[src/rtl/truth_table_sweeper.sv]
// truth_table_sweeper
// Stimulus/readback engine for a 4-input, 1-output combinational circuit.
// Walks the circuit inputs through rows 0..15, waits SETTLE_CYCLES per row,
// takes three synchronized samples of the circuit output, and stores their
// majority in a 16-bit signature (row 0 lands in bit 15). At the end of the
// sweep the signature is compared with EXPECTED.
//
// Ports:
//   clk, rst_n       clock and asynchronous active-low reset
//   start, abort     sweep control (abort has priority over start)
//   in1..in4         registered drives to the circuit, in1 is the row MSB
//   dut_out          circuit output, asynchronous to clk
//   busy, done       sweep in progress / one-cycle completion pulse
//   pass             signature == EXPECTED, valid from done onward
//   signature        captured truth table
//   mismatch_mask    signature ^ EXPECTED, valid with pass
module truth_table_sweeper #(
  parameter int          SETTLE_CYCLES = 8,
  parameter logic [15:0] EXPECTED      = 16'h381A,
  parameter int          SYNC_STAGES   = 2
) (
  input  logic        clk,
  input  logic        rst_n,
  input  logic        start,
  input  logic        abort,
  output logic        in1,
  output logic        in2,
  output logic        in3,
  output logic        in4,
  input  logic        dut_out,
  output logic        busy,
  output logic        done,
  output logic        pass,
  output logic [15:0] signature,
  output logic [15:0] mismatch_mask
);

  typedef enum logic [2:0] {
    S_IDLE   = 3'd0,
    S_DRIVE  = 3'd1,
    S_SETTLE = 3'd2,
    S_SAMPLE = 3'd3,
    S_DONE   = 3'd4
  } state_t;

  localparam logic [7:0] SETTLE_LOAD = 8'(SETTLE_CYCLES - 1);

  // Majority of three samples rejects a single-cycle glitch.
  function automatic logic maj3(input logic a, input logic b, input logic c);
    return (a & b) | (a & c) | (b & c);
  endfunction

  state_t                 state_q, state_d;
  logic [3:0]             row_q, row_d;
  logic [7:0]             cnt_q, cnt_d;
  logic [1:0]             smp_cnt_q, smp_cnt_d;
  logic [1:0]             smp_q, smp_d;
  logic [3:0]             in_q, in_d;
  logic                   busy_q, busy_d;
  logic                   done_q, done_d;
  logic                   pass_q, pass_d;
  logic [15:0]            sig_q, sig_d;
  logic [15:0]            mask_q, mask_d;
  logic [SYNC_STAGES-1:0] sync_q;
  logic                   sync_s;
  logic                   abort_s;
  logic                   maj_s;

  assign sync_s  = sync_q[SYNC_STAGES-1];
  // Abort only matters while a sweep is running; in IDLE it merely blocks start.
  assign abort_s = abort & busy_q;
  assign maj_s   = maj3(smp_q[0], smp_q[1], sync_s);

  // Synchronizer for the asynchronous circuit output.
  always_ff @(posedge clk or negedge rst_n) begin
    if (!rst_n) begin
      sync_q <= {SYNC_STAGES{1'b0}};
    end else begin
      sync_q <= {sync_q[SYNC_STAGES-2:0], dut_out};
    end
  end

  // Next-state and output computation for the sweep FSM.
  always_comb begin
    state_d   = state_q;
    row_d     = row_q;
    cnt_d     = cnt_q;
    smp_cnt_d = smp_cnt_q;
    smp_d     = smp_q;
    in_d      = in_q;
    busy_d    = busy_q;
    done_d    = 1'b0;
    pass_d    = pass_q;
    sig_d     = sig_q;
    mask_d    = mask_q;

    if (abort_s) begin
      // Partial signature bits are kept; drives return to row 0 with no done.
      state_d = S_IDLE;
      in_d    = 4'd0;
      busy_d  = 1'b0;
      pass_d  = 1'b0;
    end else begin
      case (state_q)
        S_IDLE: begin
          if (start && !abort) begin
            sig_d   = 16'h0000;
            mask_d  = 16'h0000;
            pass_d  = 1'b0;
            row_d   = 4'd0;
            busy_d  = 1'b1;
            state_d = S_DRIVE;
          end else begin
            state_d = S_IDLE;
          end
        end
        S_DRIVE: begin
          in_d      = row_q;
          cnt_d     = SETTLE_LOAD;
          smp_cnt_d = 2'd0;
          state_d   = S_SETTLE;
        end
        S_SETTLE: begin
          if (cnt_q == 8'd0) begin
            state_d = S_SAMPLE;
          end else begin
            cnt_d = cnt_q - 8'd1;
          end
        end
        S_SAMPLE: begin
          if (smp_cnt_q == 2'd2) begin
            sig_d[4'd15 - row_q] = maj_s;
            smp_cnt_d            = 2'd0;
            if (row_q == 4'd15) begin
              // Result is registered together with done so pass is valid with it.
              state_d = S_DONE;
              busy_d  = 1'b0;
              done_d  = 1'b1;
              pass_d  = (sig_d == EXPECTED);
              mask_d  = sig_d ^ EXPECTED;
            end else begin
              row_d   = row_q + 4'd1;
              state_d = S_DRIVE;
            end
          end else begin
            smp_d[smp_cnt_q[0]] = sync_s;
            smp_cnt_d           = smp_cnt_q + 2'd1;
          end
        end
        S_DONE: begin
          state_d = S_IDLE;
        end
        default: begin
          state_d = S_IDLE;
          busy_d  = 1'b0;
        end
      endcase
    end
  end

  // State and output registers.
  always_ff @(posedge clk or negedge rst_n) begin
    if (!rst_n) begin
      state_q   <= S_IDLE;
      row_q     <= 4'd0;
      cnt_q     <= 8'd0;
      smp_cnt_q <= 2'd0;
      smp_q     <= 2'd0;
      in_q      <= 4'd0;
      busy_q    <= 1'b0;
      done_q    <= 1'b0;
      pass_q    <= 1'b0;
      sig_q     <= 16'h0000;
      mask_q    <= 16'h0000;
    end else begin
      state_q   <= state_d;
      row_q     <= row_d;
      cnt_q     <= cnt_d;
      smp_cnt_q <= smp_cnt_d;
      smp_q     <= smp_d;
      in_q      <= in_d;
      busy_q    <= busy_d;
      done_q    <= done_d;
      pass_q    <= pass_d;
      sig_q     <= sig_d;
      mask_q    <= mask_d;
    end
  end

  assign in1           = in_q[3];
  assign in2           = in_q[2];
  assign in3           = in_q[1];
  assign in4           = in_q[0];
  assign busy          = busy_q;
  assign done          = done_q;
  assign pass          = pass_q;
  assign signature     = sig_q;
  assign mismatch_mask = mask_q;

endmodule

[config.mk]
export PLATFORM = ihp-sg13g2
export DESIGN_NAME = truth_table_sweeper
export DESIGN_NICKNAME = d
export VERILOG_FILES = /design/src/rtl/truth_table_sweeper.sv
export SDC_FILE = /design/constraint.sdc
export NUM_CORES = 1
export LEC_CHECK = 0
export ABC_AREA = 1
export ABC_CLOCK_PERIOD_IN_PS = 3100
export BUFFER_PORTS_ARGS = -buffer_cell sg13g2_buf_2
export CAP_MARGIN = 30
export CORE_MARGIN = 17
export CORE_UTILIZATION = 44
export CTS_CLUSTER_SIZE = 7
export DETAILED_ROUTE_END_ITERATION = 16
export PLACE_DENSITY = 0.71
export SETUP_SLACK_MARGIN = 0.05
export SYNTH_ARGS = -nofsm -noshare
export SYNTH_HDL_FRONTEND = slang
export SYNTH_SLANG_ARGS = --single-unit
[constraint.sdc]
create_clock -name clk -period 3.1 [get_ports clk]
set_input_delay 0.155 -clock clk [delete_from_list [all_inputs] [get_ports clk]]
set_output_delay 0.155 -clock clk [all_outputs]
set_load 0.01 [all_outputs]
==> impl_metrics.ini, run 1 <==
[yosys]
synth_xor_area_frac = 0.0104
synth_compound_area_frac = 0.122
synth_comb_area_leader = simple AND/OR/NAND/NOR gates
synthTopCellsByArea = dfrbpq_1, nand2_1, nor2_1
ys_seq_area_frac = 0.527
netlist_area_um2 = 5580
synth-simple-area-share = 0.277
ys_ff_latch = 60
synth_warnings = 1
synthDominantCellAreaShare = 0.527
ys_types = 25
synthMuxAreaShare = 0
syn_nets = 383
synthCells = 378
avgSynthCellArea_um2 = 14.8
synth_top_cell_by_area = dfrbpq_1

[timing]
skew_ns = 0.00572
tightest_slew_ns = 0.460
hold_viol = 0
max_clock_freq_mhz = 665
min_period_ns = 1.50
setup_tns_ns = 0
drv_fanout = 1
slew_headroom = 0.817
drv_slew = 0
rsz0062_at_grt = false
period_share = 0.485
setup_viol = 0

[global_route]
grt_max_degree = 17
grt_pass1_wl_um = 15900
grt_use_total = 0.0653
grt_overflow = 0
antenna_found_initial = 0
grt_pass1_vias = 2644

[hold_path]
hold_path_class = input port to async pin

[cts]
cts_tree = done
clock-sinks = 60
clock-root-buffer = buf_4
tritoncts.num_buffers = 17
clk_pin_slew_ns = 0.03
cts_resized = 0
worstSkewPairLatency_ns = 0.33
cts_hold_buffers = 1
cts_htree_levels = 4
postCtsSetupBuffers = 0
clk_path_buf_depth = 2

[power]
total_power_mw = 1.63
powerDensity_nw_per_um2 = 253
p_leak_nw = 398
ir_drop_uv = 2400

[outcome]
status = complete, but fails checks
violations = max-fanout violations

[detailed_routing]
wl_um = 9660
drt_first_pass_iters = 4
viasPerCell = 5.67
drtAntennaViolNets = 0
vias = 2586
drt_iter0_markers = 133
wl_per_cell_um = 21.2
drc = 0

[cells_and_area]
drive_gt1_frac = 0.200
fillers = 725
syn_to_final_growth_pct = 15.6
diodes = 0
finalNetCount = 459

[placement]
place_hpwl_um = 7630
globalplace.congestion = 0.471
port_buffers = 43

[critical_path]
path_class = register to register
crit_path_top_delay_cell = nor3_2
startpoint_type = register
crit_fanout = 8
required_ns = 3.30
cpPeakStageDelay_ns = 0.24
worstPathCellList = inv_2, nand3_1, inv_2, buf_1, nand2_2, nor3_2, o21ai_1, o21ai_1
critical_path.top_delay_family = simple AND/OR/NAND/NOR gates
r2r_slack_ns = 1.60
end_kind = register
worstPathArrival_ns = 1.70
critPathBufInv = 3

[floorplan]
start_util = 0.453
ios = 44
core_area_um2 = 12300
die_area_um2 = 21500
fp.dieH_um = 147
die_x_um = 147
rows = 29
nWellTaps = 0

[run]
drv_cap = 0
==> cells in the mapped netlist <==
library cell	instances
nor2b_2	1
inv_1	40
xnor2_1	3
inv_2	5
or2_1	1
a21oi_2	8
nand3b_1	1
nor2_1	47
buf_8	2
buf_4	1
dfrbpq_1	60
nor3_2	2
o21ai_1	36
nand2_1	84
buf_2	2
a21oi_1	26
buf_1	3
nand2_2	4
nor2_2	11
nor2b_1	3
xor2_1	1
nand2b_1	10
nand3_1	21
and3_1	1
nor3_1	5
==> power by group <==
| group | total (mW) | switching, mW | internal (mW) |
|---|---|---|---|
| logic | 0.0152 | 0.0112 | 0.00395 |
| clock network | 0.612 | 0.220 | 0.392 |
| registers | 1.01 | 0.000323 | 1.01 |
==> final timing paths <==
kind / from / end / cells past startpoint
worst max-delay path: state_q[2]$_DFFE_PN0P_ / mismatch_mask[0]$_DFFE_PN0P_ / 8
worst min-delay path: rst_n / mismatch_mask[5]$_DFFE_PN0P_ / 1
worst max register to register: state_q[2]$_DFFE_PN0P_ / mismatch_mask[0]$_DFFE_PN0P_ / 8
worst min register to register: sync_q[0]$_DFF_PN0_ / sync_q[1]$_DFF_PN0_ / 0
max in group asynchronous: rst_n / in_q[1]$_DFFE_PN0P_ / 4
min in group clk: abort / busy$_DFFE_PN0P_ / 4
==> cells in the final DEF (no fill, tap or decap), drive strengths merged <==
cell         synthesis  layout
nand3b               1       1
nor2                58      58
nor3                 7       7
xnor2                3       3
xor2                 1       1
and3                 1       1
a21oi               34      34
buf                  8      81
dlygate4sd3          0       1
or2                  1       1
o21ai               36      36
nand3               21      21
nor2b                4       4
nand2b              10      10
dfrbpq              60      60
inv                 45      49
nand2               88      88
==> area by class of cell <==
type	instances	area, um^2	area share
Clock inverter	4	21.8	0.00338
Timing Repair Buffer	65	559	0.0866
Clock buffer	17	392	0.0608
Multi-Input combinational cell	265	2280	0.354
Inverter	45	254	0.0394
Sequential cell	60	2940	0.456
==> routing by layer <==
layer   share of wire  up-vias  wire, um  global-route usage
Metal1              -     1414         -                   -
Metal2           0.52     1135      5040               0.159
Metal3           0.46       37      4450               0.108
Metal4          0.018        0       172                   0
Metal5              0        -         0                   0
==> sequential cells by signal (all words and copies together) (netlist names) <==
name,flops
mismatch_mask,16
smp_cnt_q,2
in_q,4
row_q,4
smp_q,2
signature,16
pass,1
cnt_q,8
busy,1
done,1
state_q,3
sync_q,2
==> per-stage QoR <==
stage	cell area [um^2]	util	hold WS (ns)	setup WS, ns	std cells
after floorplan	5580	-	0.184	1.95	378
after global placement	6020	0.489	0.185	1.64	434
after detailed placement	6020	0.489	0.185	1.60	434
after CTS	6450	0.524	0.0549	1.60	456
after global routing	6450	0.524	0.0331	1.40	456
final	6450	0.524	0.0587	1.60	456
==> cells by family after synthesis <==
kind of cell	count (synthesis)
buffers and inverters	53
xor gates and xnor gates	4
and+or+nand+nor	191
DFF	60
AOI/OAI and AO/OA	70
Power figures use the tool's default switching activity.
==> run 2: changes to the inputs <==
Settings changed: ABC_CLOCK_PERIOD_IN_PS 3100 to 1370, PLACE_DENSITY 0.71 to 0.73.
Clock period 3.1 ns to 1.37 ns, I/O delays scaled along.
==> run 2 against run 1 <==
  * First-iteration DRC count increased by 16%
  * Register-to-register slack got worse by 1.4 ns
  * Worst hold slack got worse by 0.031 ns
  * Via count increased by 4.0%
  * Die area unchanged
  * The run still ends with max-fanout violations unresolved
  * Power increased by 130%
  * Non-clock buffer count increased by 24
  * Critical path type unchanged
==> impl_metrics.ini, run 2 (synthesis results as in run 1) <==
[detailed_routing]
drc = 0
vias = 2690
drt_first_pass_iters = 4
viasPerCell = 5.60
wl_per_cell_um = 20.7
drtAntennaViolNets = 0
drt_iter0_markers = 154
wl_um = 9920

[cts]
clock-sinks = 60
clk_pin_slew_ns = 0.03
cts_htree_levels = 4
clk_path_buf_depth = 2
cts_tree = done
tritoncts.num_buffers = 17
worstSkewPairLatency_ns = 0.33
clock-root-buffer = buf_4

[cells_and_area]
drive_gt1_frac = 0.229
mostFrequentLayoutCell = nand2_1
finalNetCount = 483
diodes = 0
final_cell_mix = nand2_1, dfrbpq_1, buf_2, nor2_1, inv_1
final_util = 0.545
final_cell_area_um2 = 6710
syn_to_final_growth_pct = 20.2
final_cells = 480

[power]
p_leak_nw = 387
power_switching_mw = 0.519
swShare = 0.140
seqPwrFrac = 0.617
pwr-share-clk = 0.373
ir_drop_uv = 8980
powerDensity_nw_per_um2 = 551
internal_power_mw = 3.18
combPwrFrac = 0.010

[critical_path]
r2r_cells = 9
r2r_start = row_q[3]$_DFFE_PN0P_
required_ns = 1.58
end_kind = register
crit_path_start = row_q[3]$_DFFE_PN0P_
path_class = register to register
startpoint_type = register
worstPathArrival_ns = 1.40
crit_fanout = 5

[hold_path]
hold_depth = 4
hold_path_class = input port to register
min-delay-start = abort

[outcome]
violations = max-fanout violations
status = complete, but fails checks

[timing]
max_clock_freq_mhz = 840
rsz0062_at_grt = false
drv_slew = 0
worst_hold_slack_ns = 0.0281
period_share = 0.869
drv_fanout = 1
min_period_ns = 1.19
slew_headroom = 0.888
tightest_slew_ns = 0.281
setup_viol = 0
hold_viol = 0
setup_tns_ns = 0
skew_ns = 0.00513

[floorplan]
core_area_um2 = 12300
fp.dieH_um = 147
ios = 44
die_area_um2 = 21500
start_util = 0.453
rows = 29
nWellTaps = 0
die_x_um = 147

[placement]
globalplace.congestion = 0.474
place_area_um2 = 6180
port_buffers = 43
place_inst = 451
place_hpwl_um = 7690

[global_route]
grt_pass1_wl_um = 16000
grt_overflow = 0
antenna_found_initial = 0
grt_max_degree = 17
grt_use_total = 0.0646
grt_pass1_vias = 2750

[run]
drv_cap = 0
## run 2: cell types whose count changed in the layout (fill, tap and decap cells not counted), sizes merged
cell | previous run | this run
dlygate4sd3 | 1 | 2
buf | 81 | 104
## run 2: final timing paths
| check | slack [ns] | to |
|---|---|---|
| max in group asynchronous | 0.58 | in_q[1]$_DFFE_PN0P_ |
| worst min register to register | 0.19 | sync_q[1]$_DFF_PN0_ |
| min in group asynchronous | 0.33 | signature[1]$_DFFE_PN0P_ |
| worst max register to register | 0.18 | pass$_DFFE_PN0P_ |
| worst max-delay path | 0.18 | pass$_DFFE_PN0P_ |
| worst min-delay path | 0.03 | busy$_DFFE_PN0P_ |
## run 2: area by class of cell
type	count	area, um^2
Timing Repair Buffer	89	798
Inverter	45	254
Multi-Input combinational cell	265	2300
Sequential cell	60	2940
Fill cell	703	5610
Clock inverter	4	21.8
Clock buffer	17	392
## run 2: timing repair
item / 4_1_cts / 5_1_grt
hold buffers: 2 / 0
pin swaps: 2 / 5
resized for setup: 0 / 9
endpoints found under the hold margin: 2 / 0
setup buffers: 4 / 2
cloned: 0 / 0
endpoints found under the setup margin: 12 / 34
## run 2: power groups by stage
stage                     sequential (mW)  combinational, mW  clock, mW
after CTS                            2.28             0.0394       1.40
after floorplan                      2.30            0.00212          0
final                                2.28             0.0383       1.38
after detailed placement             2.30             0.0360          0
after global placement               2.30             0.0346          0
after global routing                 2.28             0.0431       1.48
## run 2: stage by stage
| step | setup slack, ns | total power, mW |
|---|---|---|
| 2_1_floorplan | 0.220 | 2.30 |
| 3_3_place_gp | 0.107 | 2.33 |
| 3_5_place_dp | 0.0232 | 2.33 |
| 4_1_cts | 0.0887 | 3.72 |
| 5_1_grt | 0.0527 | 3.80 |
| 6_report | 0.179 | 3.70 |
## run 2: per-layer routing
layer   share of wire  wire length (um)  track usage
Metal4          0.019               193            0
Metal3           0.45              4500        0.106
Metal5              0                 0            0
Metal2           0.53              5230        0.158
## run 2: critical path, cell delays in order (launching register included)
cell,delay (ns)
dfrbpq_1,0.18
buf_1,0.12
nand2_1,0.13
nor2_1,0.14
a21oi_1,0.13
nor2_1,0.11
nand2_1,0.07
nor2_1,0.06
nand3_1,0.08
nand2_1,0.04
==> run 3: changes to the inputs <==
Settings changed: HOLD_SLACK_MARGIN set to 0.12.
==> run 3 against run 2 <==
  * Critical endpoint unchanged
  * Design area grew 0.49%
  * Global-route usage hardly changed
  * Routed wire length about the same
  * The flow still finishes with violations (max-fanout violations)
  * Critical path depth grew 1
  * Cell count rose by 0.42%
  * Clock skew about the same
  * Clock-buffer cell count unchanged
  * Maximum frequency down 0.75%
==> impl_metrics.ini, run 3 (synthesis results as in run 1) <==
[detailed_routing]
drt_first_pass_iters = 4
wl_per_cell_um = 20.6
drt_iter0_markers = 155
drtAntennaViolNets = 0
wl_um = 9920
drc = 0
viasPerCell = 5.60
vias = 2699

[power]
swShare = 0.141
power_switching_mw = 0.520
p_leak_nw = 385
internal_power_mw = 3.18
pwr-share-clk = 0.373
powerDensity_nw_per_um2 = 549
seqPwrFrac = 0.616
combPwrFrac = 0.011
ir_drop_uv = 8970

[timing]
period_share = 0.876
skew_ns = 0.00535
tightest_slew_ns = 0.281
setup_viol = 0
drv_slew = 0
hold_viol = 0
rsz0062_at_grt = false
slew_headroom = 0.888
worst_slack_ns = 0.170
min_period_ns = 1.20
max_clock_freq_mhz = 833
setup_tns_ns = 0
drv_fanout = 1

[placement]
port_buffers = 43
dp_slack_ns = 0.0232
place_hpwl_um = 7690
globalplace.congestion = 0.474

[cts]
clock-sinks = 60
clk_path_buf_depth = 2
clk_pin_slew_ns = 0.03
cts_tree = done
clock-root-buffer = buf_4
tritoncts.num_buffers = 17
cts_htree_levels = 4
worstSkewPairLatency_ns = 0.33

[critical_path]
end_kind = register
r2r_slack_ns = 0.17
startpoint_type = register
cpPeakStageDelay_ns = 0.18
worstPathArrival_ns = 1.41
crit_fanout = 5
crit_path_top_delay_cell = dfrbpq_1
path_class = register to register
worstPathCellList = buf_1, inv_1, nand2_1, inv_1, nand2_1, o21ai_1, nand3_1, nor2b_1, nand3_1, nand2_1
cp_common_cell = nand2_1
required_ns = 1.58

[cells_and_area]
final_cell_mix = nand2_1, dfrbpq_1, buf_2, nor2_1, inv_1
syn_to_final_growth_pct = 20.8
finalNetCount = 485
diodes = 0
drive_gt1_frac = 0.228
mostFrequentLayoutCell = nand2_1
fillers = 703
seq_area_um2 = 2940
multi_input_area_um2 = 2300

[outcome]
status = complete, but fails checks
violations = max-fanout violations

[floorplan]
die_x_um = 147
start_util = 0.453
rows = 29
core_area_um2 = 12300
die_area_um2 = 21500
nWellTaps = 0
ios = 44
fp.dieH_um = 147

[run]
drv_cap = 0

[global_route]
grt_pass1_vias = 2759
grt_use_total = 0.0648
grt_max_degree = 17
grt_pass1_wl_um = 16100
antenna_found_initial = 0
grt_overflow = 0

[hold_path]
hold_path_class = register to register
## run 3: critical path: cells and delay by family, from the launching register on
kind | cells | cell delay, ns
flip-flops | 1 | 0.18
buffers and inverters | 3 | 0.25
AO/OA/AOI/OAI | 1 | 0.13
AND/OR/NAND/NOR | 6 | 0.53
## run 3: per-layer routing
metal	GRT usage	wire length, um	vias to the layer above
Metal5	0	0	-
Metal1	-	-	1466
Metal4	0	176	0
Metal2	0.159	5230	1185
Metal3	0.106	4520	48
## run 3: what timing repair did
| action | 4_1_cts | 5_1_grt |
|---|---|---|
| endpoints found under the setup margin | 12 | 34 |
| pin swaps | 2 | 5 |
| hold buffers | 4 | 0 |
| setup buffers | 4 | 2 |
| endpoints found under the hold margin | 3 | 0 |
| resized for setup | 0 | 9 |
## run 3: cell type report
class / instances / share of cell area
repair buffers: 91 / 0.123
flip-flops and latches: 60 / 0.437
clock buffers: 17 / 0.0582
inverters: 45 / 0.0377
multi-input cells: 265 / 0.341
clock inverters: 4 / 0.00323
## run 3: final timing paths
| check | start | to | cells after the start |
|---|---|---|---|
| worst max-delay path | row_q[3]$_DFFE_PN0P_ | pass$_DFFE_PN0P_ | 10 |
| worst min-delay path | sync_q[0]$_DFF_PN0_ | sync_q[1]$_DFF_PN0_ | 0 |
| worst max register to register | row_q[3]$_DFFE_PN0P_ | pass$_DFFE_PN0P_ | 10 |
| worst min register to register | sync_q[0]$_DFF_PN0_ | sync_q[1]$_DFF_PN0_ | 0 |
| max in group asynchronous | rst_n | in_q[1]$_DFFE_PN0P_ | 4 |
| min in group asynchronous | rst_n | signature[1]$_DFFE_PN0P_ | 2 |
## run 3: stage by stage
step,area (um^2),power [mW],hold WS [ns],util,std cells
5_1_grt,6740,3.81,0.180,0.547,482
3_5_place_dp,6180,2.33,0.160,0.502,451
3_3_place_gp,6180,2.33,0.160,0.502,451
6_report,6740,3.70,0.194,0.547,482
2_1_floorplan,5580,2.30,0.101,-,378
4_1_cts,6700,3.72,0.196,0.545,480
## run 3: power by group through the flow
stage,logic [mW],registers [mW],clock network (mW)
4_1_cts,0.0428,2.28,1.40
5_1_grt,0.0467,2.28,1.48
3_3_place_gp,0.0346,2.30,0
2_1_floorplan,0.00212,2.30,0
3_5_place_dp,0.0360,2.30,0
6_report,0.0420,2.28,1.38
